This design was run with modified .lib files in place of the original ASAP7 PDK's. Gate delays, capacitances and power were changed (see the excerpt below), so these are not the results of the original ASAP7. The PDK's .lef, .gds and wire RC files are unchanged.

`config.mk`:
```
export PLATFORM = asap7
export DESIGN_NAME = ps2_scancode_decoder
export DESIGN_NICKNAME = d
export VERILOG_FILES = /design/src/rtl/ps2_scancode_decoder.sv
export SDC_FILE = /design/constraint.sdc
export NUM_CORES = 1
export LEC_CHECK = 0
export ABC_AREA = 1
export BUFFER_PORTS_ARGS = -buffer_cell BUFx2_ASAP7_75t_R
export CORE_ASPECT_RATIO = 0.75
export CORE_MARGIN = 2.5
export CORE_UTILIZATION = 40
export CORNER = WC
export DETAILED_ROUTE_END_ITERATION = 12
export GPL_TIMING_DRIVEN = 0
export HOLD_SLACK_MARGIN = 8.0
export PLACE_DENSITY = 0.64
export RECOVER_POWER = 50
export SLEW_MARGIN = 20
export SYNTH_ARGS = -nofsm -noshare
export SYNTH_HDL_FRONTEND = slang
export SYNTH_SLANG_ARGS = --single-unit
export WC_NLDM_LIB_FILES = /design/modified/asap7sc7p5t_AO_RVT_SS_nldm_211120.lib /design/modified/asap7sc7p5t_INVBUF_RVT_SS_nldm_220122.lib /design/modified/asap7sc7p5t_OA_RVT_SS_nldm_211120.lib /design/modified/asap7sc7p5t_SIMPLE_RVT_SS_nldm_211120.lib /design/modified/asap7sc7p5t_SEQ_RVT_SS_nldm_220123.lib
```
`constraint.sdc`:
```
# times in ps, capacitances in fF
create_clock -name CLOCK_50 -period 1040 [get_ports CLOCK_50]
set_clock_uncertainty 15 [all_clocks]
set_input_delay 52 -clock CLOCK_50 [delete_from_list [all_inputs] [get_ports CLOCK_50]]
set_output_delay 52 -clock CLOCK_50 [all_outputs]
set_load 0.5 [all_outputs]
```
`src/rtl/ps2_scancode_decoder.sv`:
```
// ps2_scancode_decoder
// Turns the byte stream from a PS/2 keyboard receiver into one event per key
// action. E0, F0 and E1 prefixes are stripped, and the result is reported as
// a scan code plus extended and release flags. A small bank of "held" bits
// tracks Space, Enter, Up and Down.
//
// Parameters
//   TIMEOUT_CYCLES   clocks a partial sequence may sit idle before it is
//                    dropped (2 .. 2^22-1)
// Ports
//   CLOCK_50         system clock, rising edge
//   reset            synchronous, active-high
//   received_data    byte from the PS/2 receiver
//   received_data_en one-cycle strobe qualifying received_data
//   key_code         scan code of the last completed event
//   key_extended     last event carried an E0 prefix
//   key_break        last event was a release
//   key_valid        one-cycle pulse when the key_* outputs update
//   key_held         {Down, Up, Enter, Space} pressed state
// Build option
//   TYPEMATIC_FILTER_EN  when defined, auto-repeat makes of an already held
//                        tracked key produce no event
module ps2_scancode_decoder #(
    parameter int TIMEOUT_CYCLES = 2500000
) (
    input  logic       CLOCK_50,
    input  logic       reset,
    input  logic [7:0] received_data,
    input  logic       received_data_en,
    output logic [7:0] key_code,
    output logic       key_extended,
    output logic       key_break,
    output logic       key_valid,
    output logic [3:0] key_held
);

    typedef enum logic [2:0] {IDLE, EXT, BRK, EXT_BRK, PAUSE} state_t;

    localparam logic [21:0] TMO_LAST_C = 22'(TIMEOUT_CYCLES - 1);

    state_t      state_r, next_state_s;
    logic [2:0]  pause_cnt_r, pause_cnt_nxt_s;
    logic [21:0] tmo_cnt_r, tmo_cnt_nxt_s;
    logic [7:0]  key_code_r;
    logic        key_extended_r, key_break_r, key_valid_r;
    logic [3:0]  key_held_r;
    logic        emit_s, ev_ext_s, ev_brk_s, clr_held_s, suppress_s, valid_s;
    logic [7:0]  ev_code_s;
    logic [3:0]  ev_mask_s;

    // Maps a decoded event to its key_held bit; untracked keys give zero.
    function automatic logic [3:0] key_mask(input logic ext, input logic [7:0] code);
        logic [3:0] m;
        case ({ext, code})
            {1'b0, 8'h29}: m = 4'b0001;
            {1'b0, 8'h5A}: m = 4'b0010;
            {1'b1, 8'h75}: m = 4'b0100;
            {1'b1, 8'h72}: m = 4'b1000;
            default:       m = 4'b0000;
        endcase
        return m;
    endfunction

    // Prefix parser, Pause-sequence counter and idle timeout.
    always_comb begin
        next_state_s    = state_r;
        pause_cnt_nxt_s = pause_cnt_r;
        tmo_cnt_nxt_s   = tmo_cnt_r;
        emit_s          = 1'b0;
        ev_code_s       = received_data;
        ev_ext_s        = 1'b0;
        ev_brk_s        = 1'b0;
        clr_held_s      = 1'b0;
        if (received_data_en) begin
            tmo_cnt_nxt_s = 22'd0;
            if (received_data == 8'hAA) begin
                // Keyboard self-test pass: it was reset, so nothing is held.
                next_state_s    = IDLE;
                pause_cnt_nxt_s = 3'd0;
                clr_held_s      = 1'b1;
            end else begin
                case (state_r)
                    IDLE: begin
                        case (received_data)
                            8'hE0: next_state_s = EXT;
                            8'hF0: next_state_s = BRK;
                            8'hE1: begin
                                next_state_s    = PAUSE;
                                pause_cnt_nxt_s = 3'd0;
                            end
                            8'hFA, 8'hEE, 8'hFE, 8'h00, 8'hFF: next_state_s = IDLE;
                            default: emit_s = 1'b1;
                        endcase
                    end
                    EXT: begin
                        if (received_data == 8'hF0) begin
                            next_state_s = EXT_BRK;
                        end else begin
                            emit_s       = 1'b1;
                            ev_ext_s     = 1'b1;
                            next_state_s = IDLE;
                        end
                    end
                    BRK: begin
                        if (received_data == 8'hF0) begin
                            next_state_s = BRK;
                        end else if (received_data == 8'hE0) begin
                            next_state_s = EXT_BRK;
                        end else begin
                            emit_s       = 1'b1;
                            ev_brk_s     = 1'b1;
                            next_state_s = IDLE;
                        end
                    end
                    EXT_BRK: begin
                        if (received_data == 8'hF0) begin
                            next_state_s = EXT_BRK;
                        end else begin
                            emit_s       = 1'b1;
                            ev_ext_s     = 1'b1;
                            ev_brk_s     = 1'b1;
                            next_state_s = IDLE;
                        end
                    end
                    PAUSE: begin
                        // The Pause key sends E1 plus seven opaque bytes.
                        if (pause_cnt_r == 3'd6) begin
                            emit_s          = 1'b1;
                            ev_code_s       = 8'hE1;
                            pause_cnt_nxt_s = 3'd0;
                            next_state_s    = IDLE;
                        end else begin
                            pause_cnt_nxt_s = pause_cnt_r + 3'd1;
                        end
                    end
                    default: next_state_s = IDLE;
                endcase
            end
        end else if (state_r != IDLE) begin
            if (tmo_cnt_r == TMO_LAST_C) begin
                next_state_s    = IDLE;
                tmo_cnt_nxt_s   = 22'd0;
                pause_cnt_nxt_s = 3'd0;
            end else begin
                tmo_cnt_nxt_s = tmo_cnt_r + 22'd1;
            end
        end else begin
            tmo_cnt_nxt_s = 22'd0;
        end
    end

    // Event qualification, including the optional auto-repeat filter.
    always_comb begin
        ev_mask_s = key_mask(ev_ext_s, ev_code_s);
`ifdef TYPEMATIC_FILTER_EN
        suppress_s = !ev_brk_s && ((ev_mask_s & key_held_r) != 4'd0);
`else
        suppress_s = 1'b0;
`endif
        valid_s = emit_s && !suppress_s;
    end

    // State, counters and registered outputs.
    always_ff @(posedge CLOCK_50) begin
        if (reset) begin
            state_r        <= IDLE;
            pause_cnt_r    <= 3'd0;
            tmo_cnt_r      <= 22'd0;
            key_code_r     <= 8'h00;
            key_extended_r <= 1'b0;
            key_break_r    <= 1'b0;
            key_valid_r    <= 1'b0;
            key_held_r     <= 4'b0000;
        end else begin
            state_r     <= next_state_s;
            pause_cnt_r <= pause_cnt_nxt_s;
            tmo_cnt_r   <= tmo_cnt_nxt_s;
            key_valid_r <= valid_s;
            if (valid_s) begin
                key_code_r     <= ev_code_s;
                key_extended_r <= ev_ext_s;
                key_break_r    <= ev_brk_s;
            end
            if (clr_held_s) begin
                key_held_r <= 4'b0000;
            end else if (valid_s && ev_brk_s) begin
                key_held_r <= key_held_r & ~ev_mask_s;
            end else if (valid_s) begin
                key_held_r <= key_held_r | ev_mask_s;
            end
        end
    end

    assign key_code     = key_code_r;
    assign key_extended = key_extended_r;
    assign key_break    = key_break_r;
    assign key_valid    = key_valid_r;
    assign key_held     = key_held_r;

endmodule

```
`asap7_excerpts/config.mk`:
```
# From asap7/config.mk (excerpt)
# A value set with ?= is a default, which the design's own settings replace.
export DONT_USE_CELLS          = *x1p*_ASAP7* *xp*_ASAP7*
export DONT_USE_CELLS          += SDF* ICG*
export PLACE_DENSITY ?= 0.60
export MIN_ROUTING_LAYER       ?= M2
export MIN_CLK_ROUTING_LAYER   ?= M4
export MAX_ROUTING_LAYER       ?= M7
```
`asap7_excerpts/tech.lef`:
```
# From asap7/lef/asap7_tech_1x_201209.lef (excerpt)
LAYER M2
  TYPE ROUTING ;
  DIRECTION HORIZONTAL ;
  WIDTH 0.018 ;
  PITCH 0.045 0.036 ;
END M2
LAYER M3
  TYPE ROUTING ;
  DIRECTION VERTICAL ;
  PITCH 0.036 ;
  WIDTH 0.018 ;
END M3
LAYER M4
  TYPE ROUTING ;
  DIRECTION HORIZONTAL ;
  PITCH 0.048 ;
  WIDTH 0.024 ;
END M4
LAYER M5
  TYPE ROUTING ;
  DIRECTION VERTICAL ;
  PITCH 0.048 ;
  WIDTH 0.024 ;
END M5
LAYER M6
  TYPE ROUTING ;
  DIRECTION HORIZONTAL ;
  PITCH 0.064 ;
  WIDTH 0.032 ;
END M6
LAYER M7
  TYPE ROUTING ;
  DIRECTION VERTICAL ;
  PITCH 0.064 ;
  WIDTH 0.032 ;
  TYPE ROUTING ;
  DIRECTION VERTICAL ;
END M7
# From asap7/lef/asap7sc7p5t_28_R_1x_220121a.lef (excerpt)
SITE asap7sc7p5t
  CLASS CORE ;
  SIZE 0.054 BY 0.270 ;
END asap7sc7p5t
```
`asap7_excerpts/setRC.tcl`:
```
# From asap7/setRC.tcl (excerpt)
# kohm/um and fF/um, for estimates until the routed wires are extracted.
set_layer_rc -layer M2 -resistance 4.62311E-02 -capacitance 1.84542E-01
set_layer_rc -layer M3 -resistance 3.63251E-02 -capacitance 1.53955E-01
set_layer_rc -layer M4 -resistance 2.03083E-02 -capacitance 1.89434E-01
set_layer_rc -layer M5 -resistance 1.93005E-02 -capacitance 1.71593E-01
set_layer_rc -layer M6 -resistance 1.18619E-02 -capacitance 1.76146E-01
set_layer_rc -layer M7 -resistance 1.25311E-02 -capacitance 1.47030E-01
set_wire_rc -signal -resistance 3.23151E-02 -capacitance 1.73323E-01
set_wire_rc -clock -resistance 5.13971E-02 -capacitance 1.44549E-01
```
`asap7_excerpts/modified/cells.lib`:
```
/* modified .lib: these are not the original PDK's values */
/* Excerpt of the modified library that the flow read. It holds, for a selection of cell families,
   the type with the most instances after synthesis of the first run. Some cells of the worst setup
   path after synthesis of the first run are included. Some of that path's arcs have their delay
   table, with only the index points near the path's slews and loads. Further tables are examples,
   with their first few index points only. Units and nominal conditions, the same in each file, are
   given once. Everything else is left out. */
/* /design/modified/asap7sc7p5t_AO_RVT_SS_nldm_211120.lib (modified) */
library (asap7sc7p5t_AO_RVT_SS_nldm_211120) {
  delay_model : table_lookup;
  capacitive_load_unit (1,ff);
  leakage_power_unit : "1pW";
  time_unit : "1ps";
  voltage_unit : "1V";
  nom_voltage : 0.63;
  lu_table_template (delay_template_7x7_x1) {
    variable_1 : input_net_transition;
    variable_2 : total_output_net_capacitance;
  }
  cell (AO21x1_ASAP7_75t_R) {
    area : 0.08748;
    pin (Y) {
      direction : output;
      function : "(A1 * A2) + (B)";
      timing () {
        related_pin : "A1";
        timing_sense : positive_unate;
        timing_type : combinational;
        cell_fall (delay_template_7x7_x1) {
          index_1 ("40, 80");
          index_2 ("0.72, 1.44");
          values ( \
            "47.5273, 53.0534", \
            "58.0788, 63.8549" \
          );
        }
      }
    }
    pin (A1) {
      direction : input;
      capacitance : 0.45791;
      rise_capacitance : 0.45791;
      fall_capacitance : 0.451283;
    }
    pin (A2) {
      direction : input;
      capacitance : 0.470144;
      rise_capacitance : 0.469932;
      fall_capacitance : 0.470144;
    }
    pin (B) {
      direction : input;
      capacitance : 0.470935;
      rise_capacitance : 0.467553;
      fall_capacitance : 0.470935;
    }
  }
  cell (AOI21x1_ASAP7_75t_R) {
    area : 0.11664;
    leakage_power () {
      value : 1302.31;
    }
    pin (Y) {
      direction : output;
      function : "(!A1 * !B) + (!A2 * !B)";
    }
    pin (A1) {
      direction : input;
      capacitance : 0.916211;
      rise_capacitance : 0.908521;
      fall_capacitance : 0.916211;
    }
    pin (A2) {
      direction : input;
      capacitance : 0.787963;
      rise_capacitance : 0.787963;
      fall_capacitance : 0.785962;
    }
    pin (B) {
      direction : input;
      capacitance : 0.949051;
      rise_capacitance : 0.949051;
      fall_capacitance : 0.947174;
    }
  }
}
/* /design/modified/asap7sc7p5t_INVBUF_RVT_SS_nldm_220122.lib (modified) */
library (asap7sc7p5t_INVBUF_RVT_SS_nldm_211120) {
  lu_table_template (delay_template_7x7_x1) {
    variable_1 : input_net_transition;
    variable_2 : total_output_net_capacitance;
  }
  cell (BUFx3_ASAP7_75t_R) {
    area : 0.08748;
    leakage_power () {
      value : 1923.62;
    }
    pin (Y) {
      direction : output;
      function : "A";
      timing () {
        related_pin : "A";
        timing_sense : positive_unate;
        timing_type : combinational;
        cell_rise (delay_template_7x7_x1) {
          index_1 ("5, 10");
          index_2 ("1.44, 2.88, 5.76");
          values ( \
            "29.825, 35.0345, 44.2683", \
            "32.271, 37.4583, 46.71" \
          );
        }
      }
    }
    pin (A) {
      direction : input;
      capacitance : 0.464289;
      rise_capacitance : 0.464248;
      fall_capacitance : 0.464289;
    }
  }
  cell (INVx1_ASAP7_75t_R) {
    area : 0.04374;
    leakage_power () {
      value : 367.722;
    }
    pin (Y) {
      direction : output;
      function : "!A";
      timing () {
        related_pin : "A";
        timing_sense : negative_unate;
        timing_type : combinational;
        cell_rise (delay_template_7x7_x1) {
          index_1 ("5, 10");
          index_2 ("0.72, 1.44");
          values ( \
            "14.4072, 21.2038", \
            "16.973, 23.8164" \
          );
        }
      }
    }
    pin (A) {
      direction : input;
      capacitance : 0.439862;
      rise_capacitance : 0.439862;
      fall_capacitance : 0.439365;
    }
  }
}
/* /design/modified/asap7sc7p5t_OA_RVT_SS_nldm_211120.lib (modified) */
library (asap7sc7p5t_OA_RVT_SS_nldm_211120) {
  lu_table_template (delay_template_7x7_x1) {
    variable_1 : input_net_transition;
    variable_2 : total_output_net_capacitance;
  }
  cell (OAI21x1_ASAP7_75t_R) {
    area : 0.11664;
    leakage_power () {
      value : 820.96;
    }
    pin (Y) {
      direction : output;
      function : "(!A1 * !A2) + (!B)";
      timing () {
        related_pin : "A1";
        timing_sense : negative_unate;
        timing_type : combinational;
        cell_rise (delay_template_7x7_x1) {
          index_1 ("5, 10, 20");
          index_2 ("0.72, 1.44, 2.88");
          values ( \
            "14.961, 19.5904, 28.7071", \
            "16.3577, 20.9651, 30.1474", \
            "19.3529, 23.972, 33.171" \
          );
        }
      }
    }
    pin (A1) {
      direction : input;
      capacitance : 1.0488;
      rise_capacitance : 1.0488;
      fall_capacitance : 1.03885;
    }
    pin (A2) {
      direction : input;
      capacitance : 0.891854;
      rise_capacitance : 0.891854;
      fall_capacitance : 0.889949;
    }
    pin (B) {
      direction : input;
      capacitance : 1.19091;
      rise_capacitance : 1.18997;
      fall_capacitance : 1.19091;
    }
  }
}
/* /design/modified/asap7sc7p5t_SIMPLE_RVT_SS_nldm_211120.lib (modified) */
library (asap7sc7p5t_SIMPLE_RVT_SS_nldm_211120) {
  lu_table_template (delay_template_7x7_x1) {
    variable_1 : input_net_transition;
    variable_2 : total_output_net_capacitance;
  }
  power_lut_template (power_template_7x7_x1) {
    variable_1 : input_transition_time;
    variable_2 : total_output_net_capacitance;
  }
  cell (AND3x1_ASAP7_75t_R) {
    area : 0.08748;
    leakage_power () {
      value : 799.134;
    }
    pin (Y) {
      direction : output;
      function : "(A * B * C)";
      timing () {
        related_pin : "A";
        timing_sense : positive_unate;
        timing_type : combinational;
        cell_rise (delay_template_7x7_x1) {
          index_1 ("5, 10, 20");
          index_2 ("0.72, 1.44, 2.88");
          values ( \
            "37.5411, 44.3703, 56.2181", \
            "38.9581, 45.7472, 57.6288", \
            "42.2064, 49.0153, 60.8886" \
          );
        }
      }
    }
    pin (A) {
      direction : input;
      capacitance : 0.543181;
      rise_capacitance : 0.541576;
      fall_capacitance : 0.543181;
    }
    pin (B) {
      direction : input;
      capacitance : 0.506022;
      rise_capacitance : 0.506022;
      fall_capacitance : 0.496964;
    }
    pin (C) {
      direction : input;
      capacitance : 0.50524;
      rise_capacitance : 0.50524;
      fall_capacitance : 0.494432;
    }
  }
  cell (NAND2x1_ASAP7_75t_R) {
    area : 0.08748;
    leakage_power () {
      value : 805.721;
    }
    pin (Y) {
      direction : output;
      function : "(!A) + (!B)";
      timing () {
        related_pin : "B";
        timing_sense : negative_unate;
        timing_type : combinational;
        cell_rise (delay_template_7x7_x1) {
          index_1 ("20, 40, 80");
          index_2 ("2.88, 5.76");
          values ( \
            "30.2736, 48.0296", \
            "37.2614, 54.9369", \
            "49.9942, 69.1451" \
          );
        }
      }
      internal_power () {
        related_pin : "B";
        rise_power (power_template_7x7_x1) {
          index_1 ("5, 10");
          index_2 ("0.72, 1.44, 2.88");
          values ( \
            "0.182704, 0.188419, 0.192576", \
            "0.1752, 0.182356, 0.187312" \
          );
        }
      }
    }
    pin (A) {
      direction : input;
      capacitance : 1.06363;
      rise_capacitance : 1.06363;
      fall_capacitance : 1.02628;
    }
    pin (B) {
      direction : input;
      capacitance : 1.06311;
      rise_capacitance : 1.063;
      fall_capacitance : 1.06311;
    }
  }
  cell (NOR2x1_ASAP7_75t_R) {
    area : 0.08748;
    leakage_power () {
      value : 649.214;
    }
    pin (Y) {
      direction : output;
      function : "(!A * !B)";
      timing () {
        related_pin : "B";
        timing_sense : negative_unate;
        timing_type : combinational;
        cell_rise (delay_template_7x7_x1) {
          index_1 ("10, 20, 40");
          index_2 ("0.72, 1.44");
          values ( \
            "13.4956, 18.2622", \
            "16.5138, 21.2471", \
            "20.4932, 26.8619" \
          );
        }
        cell_fall (delay_template_7x7_x1) {
          index_1 ("20, 40, 80");
          index_2 ("1.44, 2.88, 5.76");
          values ( \
            "19.281, 26.4083, 40.5106", \
            "25.8017, 33.9297, 48.0459", \
            "35.2207, 46.3748, 63.4005" \
          );
        }
      }
      internal_power () {
        related_pin : "B";
        rise_power (power_template_7x7_x1) {
          index_1 ("5, 10, 20");
          index_2 ("0.72, 1.44");
          values ( \
            "0.196969, 0.199836", \
            "0.191688, 0.195127", \
            "0.187428, 0.190225" \
          );
        }
      }
    }
    pin (A) {
      direction : input;
      capacitance : 0.940205;
      rise_capacitance : 0.913092;
      fall_capacitance : 0.940205;
    }
    pin (B) {
      direction : input;
      capacitance : 0.955654;
      rise_capacitance : 0.955654;
      fall_capacitance : 0.953931;
    }
  }
  cell (OR3x1_ASAP7_75t_R) {
    area : 0.08748;
    leakage_power () {
      value : 877.27;
    }
    pin (Y) {
      direction : output;
      function : "(A) + (B) + (C)";
      timing () {
        related_pin : "A";
        timing_sense : positive_unate;
        timing_type : combinational;
        cell_rise (delay_template_7x7_x1) {
          index_1 ("5, 10, 20");
          index_2 ("0.72, 1.44, 2.88");
          values ( \
            "31.3788, 39.3282, 54.5608", \
            "34.2235, 42.2119, 57.5163", \
            "39.8965, 47.8426, 62.9731" \
          );
        }
      }
    }
    pin (A) {
      direction : input;
      capacitance : 0.439343;
      rise_capacitance : 0.439343;
      fall_capacitance : 0.438751;
    }
    pin (B) {
      direction : input;
      capacitance : 0.408722;
      rise_capacitance : 0.403447;
      fall_capacitance : 0.408722;
    }
    pin (C) {
      direction : input;
      capacitance : 0.409139;
      rise_capacitance : 0.401992;
      fall_capacitance : 0.409139;
    }
  }
  cell (XOR2x2_ASAP7_75t_R) {
    area : 0.16038;
    leakage_power () {
      value : 1250.78;
    }
    pin (Y) {
      direction : output;
      function : "(A * !B) + (!A * B)";
      timing () {
        related_pin : "A";
        timing_sense : positive_unate;
        timing_type : combinational;
        when : "!B";
        cell_rise (delay_template_7x7_x1) {
          index_1 ("5, 10, 20");
          index_2 ("1.44, 2.88");
          values ( \
            "48.2709, 57.1931", \
            "50.3994, 59.3024", \
            "54.066, 62.9687" \
          );
        }
      }
    }
    pin (A) {
      direction : input;
      capacitance : 0.889618;
      rise_capacitance : 0.822682;
      fall_capacitance : 0.889618;
    }
    pin (B) {
      direction : input;
      capacitance : 0.946214;
      rise_capacitance : 0.946214;
      fall_capacitance : 0.93781;
    }
  }
}
/* /design/modified/asap7sc7p5t_SEQ_RVT_SS_nldm_220123.lib (modified) */
library (asap7sc7p5t_SEQ_RVT_SS_nldm_220123) {
  lu_table_template (delay_template_7x7) {
    variable_1 : input_net_transition;
    variable_2 : total_output_net_capacitance;
  }
  power_lut_template (passive_power_template_7x1) {
    variable_1 : input_transition_time;
  }
  cell (DFFHQNx1_ASAP7_75t_R) {
    area : 0.2916;
    leakage_power () {
      value : 2172.29;
    }
    pin (QN) {
      direction : output;
      function : "IQN";
      timing () {
        related_pin : "CLK";
        timing_sense : non_unate;
        timing_type : rising_edge;
        cell_rise (delay_template_7x7) {
          index_1 ("5, 10");
          index_2 ("1.44, 2.88");
          values ( \
            "67.3505, 78.3612", \
            "68.9361, 79.952" \
          );
        }
      }
    }
    pin (CLK) {
      direction : input;
      capacitance : 0.500235;
      rise_capacitance : 0.500155;
      fall_capacitance : 0.500235;
      internal_power () {
        when : "(!D * !QN)";
        fall_power (passive_power_template_7x1) {
          index_1 ("5, 10, 20");
          values ( \
            "0.613771, 0.610911, 0.605339" \
          );
        }
      }
    }
    pin (D) {
      direction : input;
      capacitance : 0.587693;
      rise_capacitance : 0.587693;
      fall_capacitance : 0.580896;
    }
    ff (IQN,IQNN) {
      clocked_on : "CLK";
      next_state : "!D";
    }
  }
}
```
(results with the modified .lib)
# ---- Cells and area after synthesis of the first run, for the excerpt's cell types
# lib_cell n total_area_um2
set synth_cell_usage {}
lappend synth_cell_usage {INVx1 60 2.624}
lappend synth_cell_usage {NAND2x1 53 4.636}
lappend synth_cell_usage {NOR2x1 50 4.374}
lappend synth_cell_usage {DFFHQNx1 43 12.539}
lappend synth_cell_usage {OAI21x1 28 3.266}
lappend synth_cell_usage {AOI21x1 22 2.566}
lappend synth_cell_usage {AND3x1 15 1.312}
lappend synth_cell_usage {BUFx3 6 0.525}
lappend synth_cell_usage {AO21x1 5 0.437}
lappend synth_cell_usage {OR3x1 5 0.437}
lappend synth_cell_usage {XOR2x2 1 0.160}
lappend synth_cell_usage {{other types (22)} 94 13.049}
lappend synth_cell_usage {total 382 45.927}

# ---- Cell delays on the worst setup path before layout of the first run
# Ideal clock, no wire load.
dict set report synth_path_start {
  path_kind {register to register}
  launch_clk_at_ps 0.0
}
# lib_cell arc edge_in_out input_transition_ps fanout output_load_fF cell_delay_ps t_out_ps
set synth_path_arcs {}
lappend synth_path_arcs {DFFHQNx1 CLK->QN rise->rise 0.0 4 2.86 76.6 76.6}
lappend synth_path_arcs {NOR2x1 A->Y rise->fall 51.6 2 1.47 31.5 108.1}
lappend synth_path_arcs {NAND2x1 A->Y fall->rise 31.2 4 2.96 37.4 145.5}
lappend synth_path_arcs {NOR2x1 B->Y rise->fall 51.9 2 1.50 29.0 174.5}
lappend synth_path_arcs {NAND2x1 B->Y fall->rise 30.1 4 2.96 34.3 208.8}
lappend synth_path_arcs {NOR2x1 B->Y rise->fall 51.8 4 2.85 37.4 246.3}
lappend synth_path_arcs {NAND3x1 A->Y fall->rise 43.2 7 6.02 59.9 306.2}
lappend synth_path_arcs {NOR3x1 A->Y rise->fall 99.5 6 5.16 67.5 373.7}
lappend synth_path_arcs {AO21x1 A1->Y fall->fall 72.6 1 0.95 58.0 431.7}
lappend synth_path_arcs {NOR2x1 B->Y fall->rise 22.8 1 0.59 16.2 447.9}
dict set report synth_path_end {
  arrival_ps 447.9
  t_required_ps 998.8
  setup_slack_ps 550.9
}

(results with the modified .lib)
==> run_results.csv, run 1 <==
group,metric,value,unit
global_route,grt-ovfl-total,0,
sta,slew_headroom,49.5,%
run_status,status,"finished, final reports clean",
setup_path,crit_family,"buffers and inverters",
sta,setup_viol,0,
power_and_ir_drop,internal-power,70.8,uW
setup_path,r2r_slack,473,ps
setup_path,cp_slowest_cell,"DFFHQNx1",
drt,vias,2971,
die,io_pins,26,
sta,final_max_slew_viol_count,0,
synthesis,synth_comb_area_leader,"simple AND/OR/NAND/NOR gates",
sta,worstMarginPinSlew,161,ps
global_route,grt_pass1_wl,1340,um
clocking,cts-buffers-inserted,5,
clocking,cts_buffer_depth,2,
synthesis,yosysSeqAreaShare,27.3,%
die,die_h,14.3,um
clocking,ctsResizeCount,0,
synthesis,syn_area,45.9,um^2
drt,drt_iter0_drc,39,
layout,final_cell_mix,"INVx1, NAND2x1, NOR2x1",
global_route,grt_pass1_vias,2734,
synthesis,synthSimpleGateAreaFrac,38.9,%
drt,dr.pass1.iters,2,
die,die_area,248,um^2
layout,drive_gt1_share,21.8,%
power_and_ir_drop,p_leak,349,nW
synthesis,synth-compound-area-share,19.9,%
layout,final_common_cell,"INVx1",
synthesis,synth-xor-area-share,0.349,%
power_and_ir_drop,power_frac_clock,25.7,%
sta,min_period,567,ps
setup_path,slowest_delay,98,ps
place,portBuffers,17,
clocking,cts_hold_buffers,5,
layout,synthToLayoutAreaGrowth,9.30,%
place,globalplace.congestion,0.556,
synthesis,synth_area_per_cell,0.120,um^2
layout,n_antenna_cell,0,
global_route,grt_use_total,4.11,%
drt,wirelength,820,um
drt,wl_m2,422,um
min_path,min_path_type,"input pin to flip-flop",
drt,wl_m3,317,um
setup_path,path_max_fanout,8,
layout,nNetsFinal,423,
setup_path,arrival,646,ps
clocking,clock_latency,118,ps
setup_path,path_class,"flip-flop to flip-flop",
drt,drtAntennaViolNets,0,
drt,drc_errors,0,
clocking,clockRootBuffer,"BUFx4",
sta,fmax,1760,MHz
clocking,h-tree-depth,2,
synthesis,synth_cells,382,
run,drv_cap,0,
synthesis,synth_fa_ha_area_share,0,%
clocking,tritoncts,"done",
die,num_rows,33,
power_and_ir_drop,ir_drop,0.000592,V
power_and_ir_drop,powerDensity,1860,nW/um^2
sta,holdWs,11.8,ps
place,dp_hpwl,673,um
power_and_ir_drop,comb_power_share,16.5,%
sta,hold_viol_final,0,
setup_path,cp.required,1119,ps
synthesis,synth_fp_nets,393,
drt,wl_m4,52,um
setup_path,crit_path_start_kind,"flip-flop",
power_and_ir_drop,seq_power_share,57.7,%
synthesis,ys_types,33,
synthesis,ys_ff_latch,43,
power_and_ir_drop,p_sw,22.2,uW
clocking,clkSlewWorstSetupHoldPaths,55,ps
setup_path,path_cells,"INVx1 > NOR3x1 > NAND2x1 > NAND2x1 > OAI21x1 > INVx1 > AOI21x1 > BUFx2 > NOR2x1 > AOI211x1",
sta,rsz0062_at_grt,"no",
die,core,110,um^2
drt,wire_per_inst,1.72,um
global_route,grt_max_degree,13,
clocking,cts_sinks,43,
clocking,postCtsSetupBuffers,0,
setup_path,path_buf_inv,3,
setup_path,critPathCaptureType,"flip-flop",
die,start_util,41.9,%
sta,fin_setup_tns,0,ps
die,dieWidth,17.4,um
synthesis,synthesis.yosys.warnings,1,
sta,period_share,54.5,%
power_and_ir_drop,switching_share,23.7,%
drt,viasPerCell,6.22,
power groups by stage:
stage	sequential (mW)	combinational (mW)	clock, mW
3_5_place_dp	0.0562	0.0153	0
6_report	0.0539	0.0154	0.0240
5_1_grt	0.0539	0.0162	0.0260
4_1_cts	0.0539	0.0157	0.0246
2_1_floorplan	0.0561	0.0129	0
3_3_place_gp	0.0562	0.0153	0
kinds of logic after synthesis:
kind of cell,Yosys count
compound gates,76
xor+xnor,1
buf+inv,89
flops,43
simple gates,173
worst reg2reg max path: stages, from the launching register on:
cell	delay, ps
DFFHQNx1	98
INVx1	64
NOR3x1	48
NAND2x1	55
NAND2x1	26
OAI21x1	27
INVx1	30
AOI21x1	29
BUFx2	87
NOR2x1	37
AOI211x1	30
flip-flops by register name, indices dropped and copies added (netlist names):
register / cells
pause_cnt_r: 3
key_extended: 1
key_held: 4
key_code: 8
key_break: 1
key_valid: 1
state_r: 3
tmo_cnt_r: 22
through the flow:
stage               setup WS [ps]  std cells  total power [mW]  utilization (%)  instance area (um^2)
finish                        473        478            0.0933             45.8                  50.2
global route                  442        478            0.0962             45.8                  50.2
CTS                           501        477            0.0942             45.8                  50.3
detailed placement            504        465            0.0715             44.8                  49.1
global placement              507        465            0.0714             44.8                  49.1
floorplan                     551        382            0.0690                -                  45.9
worst paths after layout:
path	depth (start not counted)	start	to
worst min-delay path	4	received_data_en	key_code[4]
worst max register to register	10	pause_cnt_r[0]	key_code[5]
worst min register to register	1	key_code[5]	key_code[5]
worst max-delay path	10	pause_cnt_r[0]	key_code[5]
per-layer routing:
| layer | vias up | GRT usage [%] | part of all wire [%] |
|---|---|---|---|
| M1 | 1256 | - | - |
| M2 | 1606 | 11.2 | 51 |
| M4 | 18 | 1.29 | 6.3 |
| M5 | 0 | 1.38 | 3.4 |
| M3 | 91 | 6.29 | 39 |
| M6 | 0 | 0 | 0 |
| M7 | - | 0 | 0 |
Yosys cell counts (all sizes together):
| cell type | n | area, um^2 |
|---|---|---|
| INV | 71 | 3.51 |
| NAND2 | 59 | 5.51 |
| NOR2 | 55 | 5.10 |
| DFFHQN | 43 | 12.5 |
| OAI21 | 28 | 3.27 |
| AOI21 | 22 | 2.57 |
| BUF | 18 | 2.71 |
| NAND3 | 18 | 3.02 |
| AND3 | 15 | 1.31 |
| OA21 | 11 | 1.12 |
| NOR3 | 8 | 1.28 |
| AND2 | 7 | 0.612 |
| AOI211 | 7 | 1.22 |
| AO21 | 5 | 0.437 |
| OR3 | 5 | 0.437 |
| AND4 | 3 | 0.306 |
| OR4 | 2 | 0.204 |
| OA22 | 1 | 0.146 |
| OA31 | 1 | 0.219 |
| OAI22 | 1 | 0.146 |
| OR2 | 1 | 0.0875 |
| XOR2 | 1 | 0.160 |
final cells by class:
| type | count | area (um^2) |
|---|---|---|
| buffer | 18 | 2.62 |
| clock inverter | 1 | 0.0875 |
| clock buffer | 6 | 0.714 |
| inverter | 71 | 3.47 |
| timing repair buffer | 23 | 1.68 |
| fill | 611 | 59.5 |
| tap | 66 | 1.92 |
| sequential | 43 | 12.5 |
| multi-input combinational | 250 | 27.2 |
Power figures use the tool's default switching activity.
==> inputs of run 2 (changes only) <==
--- a/config.mk
+++ b/config.mk
@@ -14,7 +14,7 @@
 export DETAILED_ROUTE_END_ITERATION = 12
 export GPL_TIMING_DRIVEN = 0
 export HOLD_SLACK_MARGIN = 8.0
-export PLACE_DENSITY = 0.64
+export PLACE_DENSITY = 0.66
 export RECOVER_POWER = 50
 export SLEW_MARGIN = 20
 export SYNTH_ARGS = -nofsm -noshare
==> constraint.sdc (replaced) <==
# times in ps, capacitances in fF
create_clock -name CLOCK_50 -period 480 [get_ports CLOCK_50]
set_clock_uncertainty 15 [all_clocks]
set_input_delay 24 -clock CLOCK_50 [delete_from_list [all_inputs] [get_ports CLOCK_50]]
set_output_delay 24 -clock CLOCK_50 [all_outputs]
set_load 0.5 [all_outputs]
(results with the modified .lib)
==> run 2 against run 1 <==
Compared with the run above: combinational power rose by 130%; global-route usage increased by 0.10 points; via count grew 5.7%; cell area increased by 10%; register-to-register slack got worse by 470 ps; non-clock buffer count up 30; sequential power is 120% higher; flip-flop and latch count unchanged; hold slack better by 3.5 ps; clock power is 120% higher; utilization grew 4.6 points; critical path type unchanged; critical endpoint is now tmo_cnt_r[3].
==> run_results.csv, run 2 (synthesis gave the netlist of run 1 again) <==
group,metric,value,unit
run_status,status,"finished, final reports clean",
drt,drtAntennaViolNets,0,
die,core,110,um^2
drt,viasPerCell,6.17,
sta,slew_headroom,52.6,%
layout,final_cell_mix,"INVx1, NOR2x1, NAND2x1",
run,drv_cap,0,
place,placed_cell_area,49.4,um^2
clocking,clockRootBuffer,"BUFx4",
power_and_ir_drop,p_total,205,uW
setup_path,arrival,559,ps
die,start_util,41.9,%
global_route,grt_pass1_vias,2874,
clocking,clock_latency,118,ps
die,num_rows,33,
sta,final_max_slew_viol_count,0,
clocking,tritoncts,"done",
layout,largest_register,"tmo_cnt_r",
power_and_ir_drop,ir_drop,0.00117,V
layout,synthToLayoutAreaGrowth,20.3,%
die,dieWidth,17.4,um
clocking,cts_sinks,43,
sta,min_period,475,ps
sta,fmax,2100,MHz
drt,drt_iter0_drc,48,
place,globalplace.congestion,0.566,
global_route,grt_max_degree,15,
drt,wl_m4,51,um
place,portBuffers,17,
setup_path,path_class,"flip-flop to flip-flop",
sta,worstMarginPinSlew,152,ps
clocking,cts_buffer_depth,2,
sta,rsz0062_at_grt,"yes",
min_path,worstHoldPathCells,6,
setup_path,crit_family,"simple AND/OR/NAND/NOR gates",
setup_path,path_cells,"BUFx6f > NAND2x2 > NOR2x1 > OR3x1 > NOR2x1 > BUFx3 > AND3x1",
setup_path,r2r_slack,5,ps
layout,drive_gt1_share,31.4,%
die,die_h,14.3,um
clocking,h-tree-depth,2,
layout,design_area,55.2,um^2
min_path,min_path_type,"input pin to flip-flop",
drt,wirelength,869,um
place,dp_hpwl,676,um
setup_path,r2r-start,"state_r[2]",
global_route,grt-ovfl-total,0,
die,die_area,248,um^2
power_and_ir_drop,powerDensity,3710,nW/um^2
setup_path,r2r_cells,7,
sta,hold_viol_final,0,
setup_path,crit_path_start_kind,"flip-flop",
sta,period_share,99.0,%
drt,vias,3141,
layout,final_common_cell,"INVx1",
sta,holdWs,15.3,ps
setup_path,cp_slowest_cell,"OR3x1",
clocking,clkSlewWorstSetupHoldPaths,58,ps
setup_path,cp.required,564,ps
die,io_pins,26,
global_route,grt_use_total,4.21,%
min_path,min_from,"received_data[5]",
setup_path,critPathCaptureType,"flip-flop",
sta,setup_viol,0,
drt,wl_m2,422,um
power_and_ir_drop,p_leak,439,nW
drt,wire_per_inst,1.71,um
setup_path,path_buf_inv,2,
drt,wl_m3,375,um
drt,dr.pass1.iters,2,
layout,n_antenna_cell,0,
clocking,cts-buffers-inserted,5,
global_route,grt_pass1_wl,1400,um
layout,nNetsFinal,453,
setup_path,r2r-end,"tmo_cnt_r[3]",
min_path,worstHoldEndpoint,"key_code[5]",
setup_path,slowest_delay,82,ps
drt,drc_errors,0,
layout,final_util,50.3,%
setup_path,crit_top_cell,"NOR2x1",
layout,largest_reg_flops,22,
setup_path,path_max_fanout,5,
-- run 2: timing repair --
| action | in CTS | in global routing |
|---|---|---|
| endpoints found under the hold margin | 19 | 0 |
| hold buffers | 16 | 0 |
| cloned | 0 | 1 |
| resized for setup | 13 | 11 |
| pin swaps | 5 | 12 |
| setup buffers | 11 | 10 |
| setup endpoints to repair | 28 | 24 |
-- run 2: layer usage --
metal,global-route usage [%],share of wire (%),vias up
M1,-,-,1315
M2,11.4,49,1696
M3,7.05,43,112
M4,0.897,5.9,18
M5,1.17,2.2,0
M6,0,0,0
M7,0,0,-
-- run 2: worst max path at each step --
stage / from / endpoint / cells after the start
6_report: state_r[2] / tmo_cnt_r[3] / 7
5_1_grt: state_r[2] / tmo_cnt_r[3] / 7
4_1_cts: tmo_cnt_r[2] / tmo_cnt_r[21] / 10
3_5_place_dp: tmo_cnt_r[0] / tmo_cnt_r[21] / 10
3_3_place_gp: received_data[2] / key_code[7] / 11
2_1_floorplan: tmo_cnt_r[0] / tmo_cnt_r[21] / 10
-- run 2: through the flow --
| step | setup slack (ps) | setup TNS (ps) | cells |
|---|---|---|---|
| 6_report | 4.60 | 0 | 509 |
| 2_1_floorplan | 10.4 | 0 | 382 |
| 3_3_place_gp | -29.2 | -543 | 465 |
| 3_5_place_dp | -36.2 | -650 | 465 |
| 5_1_grt | -7.56 | -56.8 | 509 |
| 4_1_cts | -2.19 | -2.19 | 500 |
-- run 2: power breakdown --
group	switching, mW	internal, mW
clock	0.0317	0.0204
combinational	0.0197	0.0160
sequential	0.000877	0.116
-- run 2: cell type report --
type                    count  area [um^2]
plain buffers              16         2.65
clock buffers               5        0.510
fillers                   568         54.5
flip-flops and latches     43         12.6
multi-input cells         250         27.8
clock inverters             3        0.539
repair buffers             55         5.55
inverters                  71         3.65
well taps                  66         1.92
-- run 2: tightest hold or removal path: stages --
cell      delay (ps)
BUFx2             36
BUFx12f           40
INVx4             22
OAI21x1           17
NOR2x1            17
AOI211x1          17
==> inputs of run 3 (changes only) <==
--- a/config.mk
+++ b/config.mk
@@ -7,14 +7,14 @@
 export LEC_CHECK = 0
 export ABC_AREA = 1
 export BUFFER_PORTS_ARGS = -buffer_cell BUFx2_ASAP7_75t_R
-export CORE_ASPECT_RATIO = 0.75
+export CORE_ASPECT_RATIO = 0.6
 export CORE_MARGIN = 2.5
 export CORE_UTILIZATION = 40
 export CORNER = WC
 export DETAILED_ROUTE_END_ITERATION = 12
 export GPL_TIMING_DRIVEN = 0
 export HOLD_SLACK_MARGIN = 8.0
-export PLACE_DENSITY = 0.66
+export PLACE_DENSITY = 0.59
 export RECOVER_POWER = 50
 export SLEW_MARGIN = 20
 export SYNTH_ARGS = -nofsm -noshare
(results with the modified .lib)
==> run 3 against run 2 <==
Compared with the run above: cell area is 1.5% lower; clock-buffer cell count is 2 higher; worst setup slack better by 6.7 ps; critical path type unchanged; sequential power hardly changed; sequential share of layout area is 0.32 points higher.
==> run_results.csv, run 3 (synthesis gave the netlist of run 1 again) <==
group,metric,value,unit
global_route,grt-ovfl-total,0,
sta,worstMarginPinSlew,150,ps
layout,final_common_cell,"INVx1",
layout,n_antenna_cell,0,
power_and_ir_drop,internal-power,164,uW
global_route,gr-usage-m3,6.12,%
sta,fmax,2130,MHz
min_path,worstHoldPathCells,6,
global_route,grt_use_total,4.42,%
power_and_ir_drop,p_sw,51.7,uW
place,globalplace.congestion,0.550,
drt,drt_iter0_drc,73,
die,core,112,um^2
clocking,cts-buffers-inserted,5,
drt,viasPerCell,6.14,
power_and_ir_drop,p_total,216,uW
global_route,use_m2,13.3,%
min_path,min_path_type,"input pin to flip-flop",
global_route,grt_max_degree,14,
min_path,worstHoldEndpoint,"key_code[5]",
clocking,tritoncts,"done",
sta,setup_viol,0,
die,dieWidth,18.8,um
sta,layout_setup_ws,11.3,ps
drt,drc_errors,0,
layout,synthToLayoutAreaGrowth,18.4,%
die,die_h,13.3,um
place,dp_hpwl,721,um
power_and_ir_drop,power_frac_clock,28.8,%
power_and_ir_drop,ir_drop,0.00109,V
setup_path,arrival,553,ps
power_and_ir_drop,comb_power_share,17.1,%
place,portBuffers,17,
clocking,cts_sinks,43,
global_route,grt.busiest_layer,"M2",
sta,hold_viol_final,0,
run_status,status,"finished, final reports clean",
layout,nNetsFinal,447,
sta,min_period,469,ps
sta,rsz0062_at_grt,"yes",
clocking,clock_latency,118,ps
power_and_ir_drop,switching_share,23.9,%
layout,design_area,54.4,um^2
sta,period_share,97.6,%
clocking,clkSlewWorstSetupHoldPaths,58,ps
die,io_pins,26,
die,start_util,41.2,%
layout,largest_register,"tmo_cnt_r",
global_route,grt_pass1_wl,1450,um
setup_path,cp.required,564,ps
global_route,grt_pass1_vias,2791,
drt,vias,3050,
layout,largest_reg_flops,22,
setup_path,r2r-start,"state_r[1]",
setup_path,r2r_cells,7,
setup_path,crit_path_start_kind,"flip-flop",
die,num_rows,30,
drt,dr.pass1.iters,2,
setup_path,path_class,"flip-flop to flip-flop",
place,placed_cell_area,49.2,um^2
clocking,h-tree-depth,2,
sta,final_max_slew_viol_count,0,
sta,slew_headroom,53.1,%
drt,wl_m3,311,um
global_route,m4_usage,1.15,%
place,dpl_worst_slack,-33.9,ps
drt,drtAntennaViolNets,0,
power_and_ir_drop,powerDensity,3970,nW/um^2
layout,drive_gt1_share,30.9,%
setup_path,r2r_slack,11,ps
setup_path,r2r-end,"tmo_cnt_r[20]",
drt,wl_m2,510,um
min_path,min_from,"received_data[5]",
clocking,cts_buffer_depth,2,
run,drv_cap,0,
drt,wirelength,890,um
power_and_ir_drop,seq_power_share,54.1,%
power_and_ir_drop,p_leak,422,nW
clocking,clockRootBuffer,"BUFx4",
setup_path,path_max_fanout,7,
drt,wl_m4,50,um
layout,final_cell_mix,"INVx1, NAND2x1, NOR2x1",
drt,wire_per_inst,1.79,um
setup_path,critPathCaptureType,"flip-flop",
die,die_area,250,um^2
==> run 3: changes by cell type in the layout (fill, tap and decap cells not counted), moves of 2 or more <==
cell	change
INVx4	-3
INVx6	+2
BUFx6f	-7
BUFx10	+2
NOR2x1	-2
NOR2x2	+2
==> run 3: stage by stage <==
| stage | hold WS, ps | util, % | setup TNS [ps] | cells |
|---|---|---|---|---|
| 3_3_place_gp | 63.2 | 44.1 | -612 | 459 |
| 5_1_grt | 16.9 | 48.8 | -83.9 | 497 |
| 2_1_floorplan | 45.1 | - | 0 | 382 |
| 6_report | 18.6 | 48.8 | 0 | 497 |
| 4_1_cts | 17.1 | 47.9 | -1.68 | 493 |
| 3_5_place_dp | 65.4 | 44.1 | -621 | 459 |
==> run 3: power by group through the flow <==
stage               clock (mW)  combinational (mW)  sequential (mW)
finish                  0.0623              0.0369            0.117
global route            0.0665              0.0388            0.117
CTS                     0.0635              0.0369            0.117
detailed placement           0              0.0332            0.122
global placement             0              0.0330            0.122
floorplan                    0              0.0276            0.122
==> run 3: worst max path at each step <==
stage | startpoint | end | slack, ps | cells past startpoint
floorplan | tmo_cnt_r[0] | tmo_cnt_r[21] | 10 | 10
global placement | received_data[2] | key_code[7] | -31 | 11
detailed placement | received_data[2] | key_code[7] | -34 | 11
CTS | tmo_cnt_r[1] | tmo_cnt_r[21] | -2 | 10
global route | tmo_cnt_r[1] | tmo_cnt_r[21] | -13 | 10
finish | state_r[1] | tmo_cnt_r[20] | 11 | 7
==> run 3: cell type report <==
type	instances	area (um^2)
repair buffers	49	4.67
clock inverters	1	0.117
multi-input cells	250	27.9
flip-flops and latches	43	12.6
fillers	572	57.1
well taps	60	1.75
inverters	71	3.67
clock buffers	7	0.919
plain buffers	16	2.77
==> run 3: per-layer routing <==
metal / vias up / share of wire (%)
M7: - / 0
M6: 0 / 0
M2: 1644 / 57
M4: 13 / 5.6
M3: 90 / 35
M1: 1303 / -
M5: 0 / 1.8
==> run 3: critical path, stage by stage (launching register included) <==
cell	delay (ps)
DFFHQNx1	112
INVx2	43
NOR2x1	33
OR3x1	90
NOR2x2	46
INVx6	38
AO21x1	50
NOR2x1	19
==> run 3: what timing repair did <==
item | 4_1_cts | 5_1_grt
setup buffers | 9 | 6
gates resized for setup | 16 | 12
endpoints found under the hold margin | 19 | 0
endpoints found under the setup margin | 28 | 20
pin swaps | 4 | 11
hold buffers | 17 | 0
